[src/rtl/wb_master_bridge.sv]
`default_nettype none
// ============================================================================
// Module   : wb_master_bridge
// Brief    : Converts a core-side valid/ready request/response port into
//            single Wishbone classic cycles, one transfer outstanding.
//            Optional bus-wait timeout enabled by defining WB_BRIDGE_TIMEOUT_EN.
// Revision : 1.0 - initial release
// ============================================================================
module wb_master_bridge #(
    parameter int ADDR_WIDTH     = 20,
    parameter int DATA_WIDTH     = 32,
    parameter int TIMEOUT_CYCLES = 255
) (
    input  logic                    clk_i,
    input  logic                    rst_ni,
    input  logic                    req_valid_i,
    output logic                    req_ready_o,
    input  logic [ADDR_WIDTH-1:0]   req_addr_i,
    input  logic                    req_we_i,
    input  logic [DATA_WIDTH/8-1:0] req_be_i,
    input  logic [DATA_WIDTH-1:0]   req_wdata_i,
    output logic                    rsp_valid_o,
    input  logic                    rsp_ready_i,
    output logic [DATA_WIDTH-1:0]   rsp_rdata_o,
    output logic                    rsp_err_o,
    output logic                    wb_cyc_o,
    output logic                    wb_stb_o,
    output logic                    wb_we_o,
    output logic [ADDR_WIDTH-1:0]   wb_adr_o,
    output logic [DATA_WIDTH/8-1:0] wb_sel_o,
    output logic [DATA_WIDTH-1:0]   wb_dat_o,
    input  logic [DATA_WIDTH-1:0]   wb_dat_i,
    input  logic                    wb_ack_i,
    input  logic                    wb_err_i
);

    localparam int c_sel_w = DATA_WIDTH / 8;

    localparam logic [1:0] c_st_idle = 2'd0;
    localparam logic [1:0] c_st_bus  = 2'd1;
    localparam logic [1:0] c_st_resp = 2'd2;

    if (((DATA_WIDTH % 8) != 0) || (TIMEOUT_CYCLES < 2)) begin : g_param_check
        $error("wb_master_bridge: illegal DATA_WIDTH or TIMEOUT_CYCLES");
    end

    logic [1:0]            r_state;
    logic                  r_cyc;
    logic                  r_we;
    logic [ADDR_WIDTH-1:0] r_adr;
    logic [c_sel_w-1:0]    r_sel;
    logic [DATA_WIDTH-1:0] r_dat;
    logic [DATA_WIDTH-1:0] r_rdata;
    logic                  r_err;

`ifdef WB_BRIDGE_TIMEOUT_EN
    localparam int c_cnt_w = $clog2(TIMEOUT_CYCLES);
    logic [c_cnt_w-1:0] r_cnt;
    logic               w_timeout;
    assign w_timeout = (r_cnt == c_cnt_w'(TIMEOUT_CYCLES - 1));
`endif

    always_ff @(posedge clk_i) begin
        if (!rst_ni) begin
            r_state <= c_st_idle;
            r_cyc   <= 1'b0;
            r_we    <= 1'b0;
            r_adr   <= '0;
            r_sel   <= '0;
            r_dat   <= '0;
            r_rdata <= '0;
            r_err   <= 1'b0;
`ifdef WB_BRIDGE_TIMEOUT_EN
            r_cnt   <= '0;
`endif
        end else begin
            case (r_state)
                c_st_idle: begin
                    if (req_valid_i) begin
                        r_adr   <= req_addr_i;
                        r_we    <= req_we_i;
                        r_sel   <= req_be_i;
                        r_dat   <= req_wdata_i;
                        r_cyc   <= 1'b1;
                        r_state <= c_st_bus;
`ifdef WB_BRIDGE_TIMEOUT_EN
                        r_cnt   <= '0;
`endif
                    end
                end
                c_st_bus: begin
                    // err takes priority over a simultaneous ack
                    if (wb_err_i) begin
                        r_rdata <= '0;
                        r_err   <= 1'b1;
                        r_cyc   <= 1'b0;
                        r_state <= c_st_resp;
                    end else if (wb_ack_i) begin
                        r_rdata <= r_we ? '0 : wb_dat_i;
                        r_err   <= 1'b0;
                        r_cyc   <= 1'b0;
                        r_state <= c_st_resp;
                    end
`ifdef WB_BRIDGE_TIMEOUT_EN
                    else if (w_timeout) begin
                        r_rdata <= '0;
                        r_err   <= 1'b1;
                        r_cyc   <= 1'b0;
                        r_state <= c_st_resp;
                    end else begin
                        r_cnt <= r_cnt + 1'b1;
                    end
`endif
                end
                c_st_resp: begin
                    if (rsp_ready_i) begin
                        r_state <= c_st_idle;
                    end
                end
                default: begin
                    r_state <= c_st_idle;
                    r_cyc   <= 1'b0;
                end
            endcase
        end
    end

    assign req_ready_o = (r_state == c_st_idle);
    assign rsp_valid_o = (r_state == c_st_resp);
    assign rsp_rdata_o = r_rdata;
    assign rsp_err_o   = r_err;
    assign wb_cyc_o    = r_cyc;
    assign wb_stb_o    = r_cyc;
    assign wb_we_o     = r_we;
    assign wb_adr_o    = r_adr;
    assign wb_sel_o    = r_sel;
    assign wb_dat_o    = r_dat;

endmodule
`default_nettype wire
[config.mk]
export PLATFORM = ihp-sg13g2
export DESIGN_NAME = wb_master_bridge
export DESIGN_NICKNAME = d
export VERILOG_FILES = /design/src/rtl/wb_master_bridge.sv
export SDC_FILE = /design/constraint.sdc
export NUM_CORES = 1
export LEC_CHECK = 0
export BUFFER_PORTS_ARGS = -buffer_cell sg13g2_buf_2
export CAP_MARGIN = 20
export CORE_MARGIN = 20
export CORE_UTILIZATION = 50
export DETAILED_ROUTE_END_ITERATION = 10
export PLACE_DENSITY = 0.8
export SLEW_MARGIN = 0
export SYNTH_ARGS = -nofsm -noshare
export SYNTH_HDL_FRONTEND = slang
export SYNTH_SLANG_ARGS = --single-unit
[constraint.sdc]
create_clock -name clk_i -period 1.9 [get_ports clk_i]
set_clock_uncertainty 0.15 [all_clocks]
set_input_delay 0.19 -clock clk_i [delete_from_list [all_inputs] [get_ports clk_i]]
set_output_delay 0.19 -clock clk_i [all_outputs]
set_load 0.02 [all_outputs]
==> metrics, run 1 <==
FMAX=0.681 GHz; Critical Path RT=1950 ps; FF+latch area=0.00456 mm²; htree depth=4; cell count after synthesis=529; P_int=3.71 mW; setup TNS=0 ps; worst hold path type=input port to flip-flop; max-cap violation count=0; total gr overflow=0; period utilisation layout=0.772; VDD IR max=0.00826 V; Initial DRC Count=301; worst-path fanout max=8; failing checks=fanout limit; final layout net count=1035; Worst Tran Pin Value=328 ps; Sw Ratio=0.188; clock root buffer=buf_4; largest net degree at the start of global routing=17; Clock Power Share=0.246; Port-buffer cells=188; unrepaired setup endpoints after global routing=no; CTS resizes=0; row count=33; Die Height=170 µm; Synth top area share=0.537; ant diodes=0; logic gate share of total power=0.138; Worst Setup Start Kind=flip-flop; Fin. Hold Viols=0; CTS tree=built; DRC=0; Max Slew Vio Count=0; Initial DRT Pass Iterations=4; Psw=0.861 mW; slowest CP cell=nor2b_1; most common cell after layout, fill and taps aside=buf_2; register area share after synthesis=0.537; CP Class=flip-flop to flip-flop; Final WS setup=432 ps; area grow syn2layout=50.0%; share of layout cells above drive strength 1=0.220; clock latency on the worst-skew pair=330 ps; WL per Instance=25.8 µm; area occupied by multi-input gates=0.00330 mm²; die area=0.0290 mm²; via-per-instance ratio=5.50; Largest delay share family, worst path=simple AND/OR/NAND/NOR gates; post-layout minimum cycle time=1470 ps; routability cong.=0.582; post-CTS setup buffer count=0; Pwr Total=4.57 mW; CP bufs+invs=2; Reg clk slew, reported paths=40 ps; DP HPWL=17.2 mm; Synth Cell Area=0.00849 mm²; Initial Util=0.523; CTS buffer count=17; IO Pins=189; Tapcells=0; nature of the critical path endpoint=flip-flop; Synth Area per Inst=16.0 µm²; width of the die=170 µm; core area=0.0162 mm²; Seq pwr share=0.616; Filler cells=651; Synth area leader=dfrbpq_1; Num Clock Sinks=93; warnings from Yosys=1; vias=5171; cell breakdown of the critical path=nor2b_1, buf_2, buf_1, nand4_1, o21ai_1; drt total wl=24.3 mm; CP Data Arrival Time=1520 ps; clk buf depth=2; leakage power=330 nW; CP max stage delay=300 ps; hold slack=76.9 ps; max-fanout violation count=1; synth top area cells=dfrbpq_1 (54%), o21ai_1 (16%), and2_1 (9.7%); vias in the first global route=5106; initial antenna violation count=0; first-pass GRT wire length=36.4 mm; PD cells=359 mW/mm²; final setup fails=0; minimum setup slack after placement=482 ps; WL Metal3=9.34 mm; most frequent cells in the layout=buf_2 (190), o21ai_1 (148), dlygate4sd3_1 (93), dfrbpq_1 (93), tiehi (93); Antenna Nets Post-Route=0; wl on Metal2=13.7 mm; Total GRT Usage=0.112; Seq cells post-synth=93; Worst slew margin=0.869; WL Metal4=1.29 mm; Netlist cell types=19; outcome=finished with violations
state kept, by name (all words and copies together) (netlist names):
register,flops
wb_dat_o,32
wb_adr_o,20
wb_sel_o,4
r_state,2
rsp_rdata_o,32
wb_we_o,1
wb_cyc_o,1
rsp_err_o,1
power groups by stage:
stage          clock, mW  combinational, mW  sequential (mW)
6_report            1.12              0.632             2.82
5_1_grt             1.21              0.682             2.82
4_1_cts             1.14              0.614             2.82
3_5_place_dp           0              0.493             2.85
3_3_place_gp           0              0.482             2.84
2_1_floorplan          0              0.247             2.89
synth_stat cells:
library cell / count
dfrbpq_1: 93
a22oi_1: 2
nor2_1: 5
nand2_1: 89
inv_1: 3
and2_1: 91
nand3b_1: 1
nor3_1: 1
buf_2: 15
buf_8: 7
buf_4: 8
a21oi_1: 1
buf_1: 27
nand4_1: 32
nand2b_1: 1
nor2b_1: 2
or2_1: 2
o21ai_1: 148
tiehi: 1
final cells by class:
type,instances,share of cell area
Sequential cell,93,0.358
Timing Repair Buffer,357,0.297
Multi-Input combinational cell,375,0.259
Tie cell,93,0.0530
Clock buffer,17,0.0308
Clock inverter,3,0.00128
Inverter,3,0.00128
cell families after synthesis:
group | Yosys count | share of synthesized area
AND/OR/NAND/NOR | 224 | 0.227
other | 1 | 0.000855
AO/OA/AOI/OAI | 151 | 0.162
flip-flops | 93 | 0.537
buffers and inverters | 60 | 0.0742
metal layers:
layer   part of all wire  vias to the layer above  GRT usage
Metal3              0.38                      213      0.149
Metal5           0.00021                        -          0
Metal1                 -                     2581          -
Metal2              0.56                     2375      0.311
Metal4             0.053                        2    0.00888
worst register-to-register path, delay by kind of cell, from the launching register on:
family / cells / stage delay [ps]
AOI/OAI and AO/OA: 1 / 70
buffers and inverters: 2 / 410
DFF: 1 / 240
and+or+nand+nor: 2 / 480
what timing repair did:
item	4_1_cts	5_1_grt
hold endpoints to repair	92	0
setup endpoints to repair	0	0
hold buffers	93	0
final timing paths:
check | start | endpoint | slack (ps) | depth (start not counted)
worst max-delay path | r_state[0] | rsp_rdata_o[31] | 430 | 5
worst min-delay path | req_valid_i | wb_dat_o[14] | 80 | 4
worst max register to register | r_state[0] | rsp_rdata_o[31] | 430 | 5
worst min register to register | rsp_rdata_o[18] | rsp_rdata_o[18] | 150 | 2
stage by stage:
step	area, µm²	utilization	cells
after global placement	10800	0.666	828
after CTS	12700	0.785	941
after detailed placement	10800	0.666	828
after floorplan	9160	-	621
final	12700	0.785	941
after global routing	12700	0.785	941
Note: power is estimated with default switching activity, not from simulation.
==> run 2: changes to the inputs <==
CORE_UTILIZATION = 46   (was 50)
PLACE_DENSITY = 0.77   (was 0.8)
clock period = 1.29 ns   (was 1.9 ns; I/O delays follow)
==> run 2 against run 1 <==
First-iteration DRC count increased by 17%. Worst setup slack got worse by 350 ps. Register-to-register slack got worse by 350 ps. Sequential power increased by 47%. Critical path depth unchanged. Die area increased by 6.6%. Flip-flop and latch count unchanged. Routed wire length increased by 0.60%. Final cell count increased by 1.6%. Non-clock buffer count increased by 15. Global-route usage decreased by 0.55 points. The run still ends with fanout limit unresolved.
==> metrics, run 2 (same netlist as run 1, synthesis figures left out) <==
Initial DRC Count=351 (was 301); max-cap violation count=0 (unchanged); Final WS setup=86.6 ps (was 432 ps); WL per Instance=25.6 µm (was 25.8 µm); final layout net count=1050 (was 1035); largest net degree at the start of global routing=17 (unchanged); FMAX=0.831 GHz (was 0.681 GHz); worst hold path type=input port to flip-flop (unchanged); Worst slew margin=0.925 (was 0.869); worst-path fanout max=8 (unchanged); Max Slew Vio Count=0 (unchanged); period utilisation layout=0.933 (was 0.772); Filler cells=827 (was 651); routability cong.=0.582 (about the same); Pwr Total=6.80 mW (was 4.57 mW); Critical Path RT=1340 ps (was 1950 ps); CP startpoint=r_state[0] (unchanged); leakage power=414 nW (was 330 nW); outcome=finished with violations (unchanged); Worst Tran Pin Value=187 ps (was 328 ps); CP Data Arrival Time=1250 ps (was 1520 ps); IO Pins=189 (unchanged); total gr overflow=0 (unchanged); Worst Setup Start Kind=flip-flop (unchanged); initial antenna violation count=0 (unchanged); wl on Metal2=13.9 mm (was 13.7 mm); DP HPWL=17.8 mm (was 17.2 mm); area occupied by multi-input gates=0.00330 mm² (about the same); width of the die=176 µm (was 170 µm); Tapcells=0 (unchanged); Register-to-Register Path Depth=5 (unchanged); share of layout cells above drive strength 1=0.248 (was 0.220); max-fanout violation count=1 (unchanged); Initial Util=0.474 (was 0.523); worst r2r src=r_state[0] (unchanged); row count=35 (was 33); post-CTS setup buffer count=0 (unchanged); Num Clock Sinks=93 (unchanged); vias=5161 (was 5171); Placed Area=0.0111 mm² (was 0.0108 mm²); WL Metal4=1.24 mm (was 1.29 mm); clock root buffer=buf_4 (unchanged); worst reg2reg setup slack=90 ps (was 430 ps); DRC=0 (unchanged); Worst Hold Endpoint=wb_adr_o[0] (was wb_dat_o[14]); ant diodes=0 (unchanged); FF+latch area=0.00456 mm² (unchanged); Finished Cell Area=0.0130 mm² (was 0.0127 mm²); most common cell after layout, fill and taps aside=buf_2 (unchanged); clk buf depth=2 (unchanged); Fin. Hold Viols=0 (unchanged); die area=0.0309 mm² (was 0.0290 mm²); Reg clk slew, reported paths=40 ps (about the same); via-per-instance ratio=5.40 (was 5.50); Total GRT Usage=0.107 (was 0.112); core area=0.0179 mm² (was 0.0162 mm²); clock latency on the worst-skew pair=330 ps (about the same); post-layout minimum cycle time=1200 ps (was 1470 ps); minimum setup slack after placement=11.5 ps (was 482 ps); CTS buffer count=17 (unchanged); failing checks=fanout limit (unchanged); vias in the first global route=5289 (was 5106); final setup fails=0 (unchanged); hold slack=30.1 ps (was 76.9 ps); area grow syn2layout=53.0% (was 50.0%); Initial DRT Pass Iterations=4 (unchanged); CP Class=flip-flop to flip-flop (unchanged); Antenna Nets Post-Route=0 (unchanged); first-pass GRT wire length=37.6 mm (was 36.4 mm); CTS tree=built (unchanged); drt total wl=24.4 mm (was 24.3 mm); Port-buffer cells=188 (unchanged); nature of the critical path endpoint=flip-flop (unchanged); Hold Path Origin=req_valid_i (unchanged); Die Height=176 µm (was 170 µm); htree depth=4 (unchanged); unrepaired setup endpoints after global routing=yes (was no); WHS Path Cells=5 (was 4); VDD IR max=0.00760 V (was 0.00826 V); WL Metal3=9.28 mm (was 9.34 mm); PD cells=524 mW/mm² (was 359 mW/mm²); most frequent cells in the layout=buf_2 (211), o21ai_1 (148), dfrbpq_1 (93), tiehi (93), dlygate4sd3_1 (92) (was buf_2 (190), o21ai_1 (148), dlygate4sd3_1 (93), dfrbpq_1 (93), tiehi (93)); reg-to-reg endpoint=rsp_rdata_o[14] (was rsp_rdata_o[31])
## run 2: cell types whose count changed in the layout (fill, tap and decap cells not counted), sizes merged
cell and change:
buf +16, dlygate4sd3 -1
## run 2: worst max path at each step
| stage | cells past startpoint | slack (ps) | end |
|---|---|---|---|
| finish | 5 | 90 | rsp_rdata_o[14] |
| floorplan | 7 | 250 | wb_dat_o[29] |
| CTS | 5 | 20 | rsp_rdata_o[6] |
| detailed placement | 7 | 10 | wb_sel_o[2] |
| global route | 4 | -10 | rsp_rdata_o[26] |
| global placement | 5 | 70 | wb_dat_o[3] |
## run 2: layout make-up
type	instances	area share
Clock inverter	3	0.00126
Tie cell	93	0.0520
Timing Repair Buffer	372	0.310
Clock buffer	17	0.0302
Sequential cell	93	0.351
Inverter	3	0.00126
Multi-Input combinational cell	375	0.254
## run 2: routing by layer
metal	vias to the layer above	track usage	part of all wire
Metal1	2615	-	-
Metal2	2353	0.301	0.57
Metal3	193	0.141	0.38
Metal4	0	0.00572	0.051
Metal5	-	0	0
## run 2: per-stage QoR
| step | setup TNS [ps] | util | instances |
|---|---|---|---|
| 2_1_floorplan | 0 | - | 621 |
| 3_3_place_gp | 0 | 0.617 | 843 |
| 3_5_place_dp | 0 | 0.617 | 844 |
| 4_1_cts | 0 | 0.724 | 956 |
| 5_1_grt | -52.2 | 0.725 | 956 |
| 6_report | 0 | 0.725 | 956 |
## run 2: critical path: stages, from the launching register on
cell and delay (ps):
dfrbpq_1 230, nor2b_1 150, buf_2 160, buf_1 160, nand4_1 150, o21ai_1 70
## run 2: repair_timing
action | in CTS | in global routing
gates resized for setup | 0 | 12
endpoints found under the hold margin | 92 | 0
hold buffers | 92 | 0
setup endpoints to repair | 0 | 57
## run 2: power breakdown
group / internal (mW) / switching, mW
registers: 4.09 / 0.0596
logic: 0.464 / 0.503
clock network: 0.942 / 0.738
==> run 3: changes to the inputs <==
CORE_UTILIZATION = 50   (was 46)
PLACE_DENSITY = 0.8   (was 0.77)
clock period = 1.5 ns   (was 1.29 ns; I/O delays follow)
==> run 3 against run 2 <==
The flow still finishes with violations (fanout limit). Non-clock buffer count is 12 lower. Clock power is 14% lower. Via count is 0.64% lower. Largest cell class unchanged. Combinational power is 17% lower. Sequential share of layout area is 0.48 points higher. Clock-buffer cell count stayed put.
==> metrics, run 3 (same netlist as run 1, synthesis figures left out) <==
outcome=finished with violations (unchanged); failing checks=fanout limit (unchanged); worst r2r src=r_state[0] (unchanged); routability cong.=0.598 (was 0.582); most common cell after layout, fill and taps aside=buf_2 (unchanged); Filler cells=634 (was 827); Num Clock Sinks=93 (unchanged); CTS buffer count=17 (unchanged); Worst Hold Endpoint=rsp_rdata_o[13] (was wb_adr_o[0]); htree depth=4 (unchanged); Worst slew margin=0.903 (was 0.925); Hold Path Origin=rsp_rdata_o[13] (was req_valid_i); DRC=0 (unchanged); most frequent cells in the layout=buf_2 (192), o21ai_1 (148), dlygate4sd3_1 (94), dfrbpq_1 (93), tiehi (93) (was buf_2 (211), o21ai_1 (148), dfrbpq_1 (93), tiehi (93), dlygate4sd3_1 (92)); Port-buffer cells=188 (unchanged); Tapcells=0 (unchanged); Die Height=170 µm (was 176 µm); max-cap violation count=0 (unchanged); DP HPWL=17.0 mm (was 17.8 mm); max-fanout violation count=1 (unchanged); CTS tree=built (unchanged); die area=0.0290 mm² (was 0.0309 mm²); placed cells=830 (was 844); worst reg2reg setup slack=160 ps (was 90 ps); CP bufs+invs=2 (unchanged); vias in the first global route=5176 (was 5289); WL Metal4=1.26 mm (was 1.24 mm); wl on Metal2=13.4 mm (was 13.9 mm); leakage power=327 nW (was 414 nW); final cell count without fillers=944 (was 956); WHS Path Cells=2 (was 5); Worst Setup Start Kind=flip-flop (unchanged); width of the die=170 µm (was 176 µm); unrepaired setup endpoints after global routing=no (was yes); CP max stage delay=220 ps (was 230 ps); reg-to-reg endpoint=wb_adr_o[16] (was rsp_rdata_o[14]); Fin. Hold Viols=0 (unchanged); WL per Instance=25.3 µm (was 25.6 µm); Max Slew Vio Count=0 (unchanged); worst hold path type=flip-flop to flip-flop (was input port to flip-flop); VDD IR max=0.0104 V (was 0.00760 V); core area=0.0162 mm² (was 0.0179 mm²); Register-to-Register Path Depth=5 (unchanged); setup TNS=0 ps (unchanged); total gr overflow=0 (unchanged); Largest delay share family, worst path=simple AND/OR/NAND/NOR gates (was buffers and inverters); vias=5128 (was 5161); final setup fails=0 (unchanged); clock root buffer=buf_4 (unchanged); first-pass GRT wire length=36.1 mm (was 37.6 mm); ant diodes=0 (unchanged); Initial DRC Count=380 (was 351); IO Pins=189 (unchanged); Reg clk slew, reported paths=40 ps (about the same); share of layout cells above drive strength 1=0.227 (was 0.248); CP Data Arrival Time=1390 ps (was 1250 ps); cell breakdown of the critical path=nand2b_2, or2_1, buf_4, buf_1, o21ai_1 (was nor2b_1, buf_2, buf_1, nand4_1, o21ai_1); clock latency on the worst-skew pair=330 ps (about the same); post-layout minimum cycle time=1340 ps (was 1200 ps); area grow syn2layout=50.9% (was 53.0%); clk buf depth=2 (unchanged); Critical Path RT=1540 ps (was 1340 ps); Antenna Nets Post-Route=0 (unchanged); period utilisation layout=0.894 (was 0.933); initial antenna violation count=0 (unchanged); via-per-instance ratio=5.43 (was 5.40); FMAX=0.745 GHz (was 0.831 GHz); final layout net count=1038 (was 1050); WL Metal3=9.23 mm (was 9.28 mm); Initial DRT Pass Iterations=4 (unchanged); post-CTS setup buffer count=0 (unchanged); Total GRT Usage=0.111 (was 0.107); drt total wl=23.9 mm (was 24.4 mm); CP Class=flip-flop to flip-flop (unchanged); worst-path fanout max=8 (unchanged); PD cells=454 mW/mm² (was 524 mW/mm²); largest net degree at the start of global routing=17 (unchanged); Initial Util=0.523 (was 0.474); slowest CP cell=dfrbpq_1 (unchanged); nature of the critical path endpoint=flip-flop (unchanged); row count=33 (was 35); Worst Tran Pin Value=244 ps (was 187 ps)
-- run 3: layout make-up --
class,count,area [µm²],area share
multi-input combinational,375,3300,0.258
timing repair buffer,360,3850,0.301
tie,93,675,0.0527
clock inverter,3,16.3,0.00127
clock buffer,17,392,0.0306
sequential,93,4560,0.356
inverter,3,16.3,0.00127
-- run 3: metal layers --
layer   GRT usage  part of all wire  vias up
Metal3      0.147              0.39      191
Metal5          0                 0        -
Metal1          -                 -     2593
Metal2      0.312              0.56     2344
Metal4    0.00412             0.053        0
-- run 3: worst max path at each step --
stage                    start           end  slack (ps)  cells after the start
floorplan           r_state[0]  wb_dat_o[29]         460                      7
global placement    r_state[0]  wb_adr_o[12]         210                      5
detailed placement  r_state[0]       wb_we_o         100                      5
CTS                 r_state[0]  wb_adr_o[16]          80                      5
global route        r_state[0]  wb_adr_o[16]          50                      5
finish              r_state[0]  wb_adr_o[16]         160                      5
-- run 3: worst reg2reg max path: stages, from the launching register on --
cell	delay (ps)
dfrbpq_1	220
nand2b_2	190
or2_1	220
buf_4	130
buf_1	160
o21ai_1	140
-- run 3: stage by stage --
stage          cell area [µm²]  setup slack (ps)  hold WS [ps]   util  total power [mW]
2_1_floorplan             9160               463           105      -              3.97
3_3_place_gp             10900               213           132  0.669              4.21
3_5_place_dp             10900              98.8           137  0.669              4.23
4_1_cts                  12800              76.5          41.8  0.788              5.81
5_1_grt                  12800              53.2           165  0.789              5.99
6_report                 12800               158           143  0.789              5.81
-- run 3: power by group --
part | switching, mW | internal, mW | total, mW
Sequential | 0.0505 | 3.52 | 3.57
Combinational | 0.424 | 0.379 | 0.803
Clock | 0.628 | 0.810 | 1.44
Total | 1.10 | 4.71 | 5.81
-- run 3: repair_timing --
item,4_1_cts,5_1_grt
hold endpoints to repair,92,3
gates resized for setup,0,1
hold buffers,93,1
setup endpoints to repair,0,4
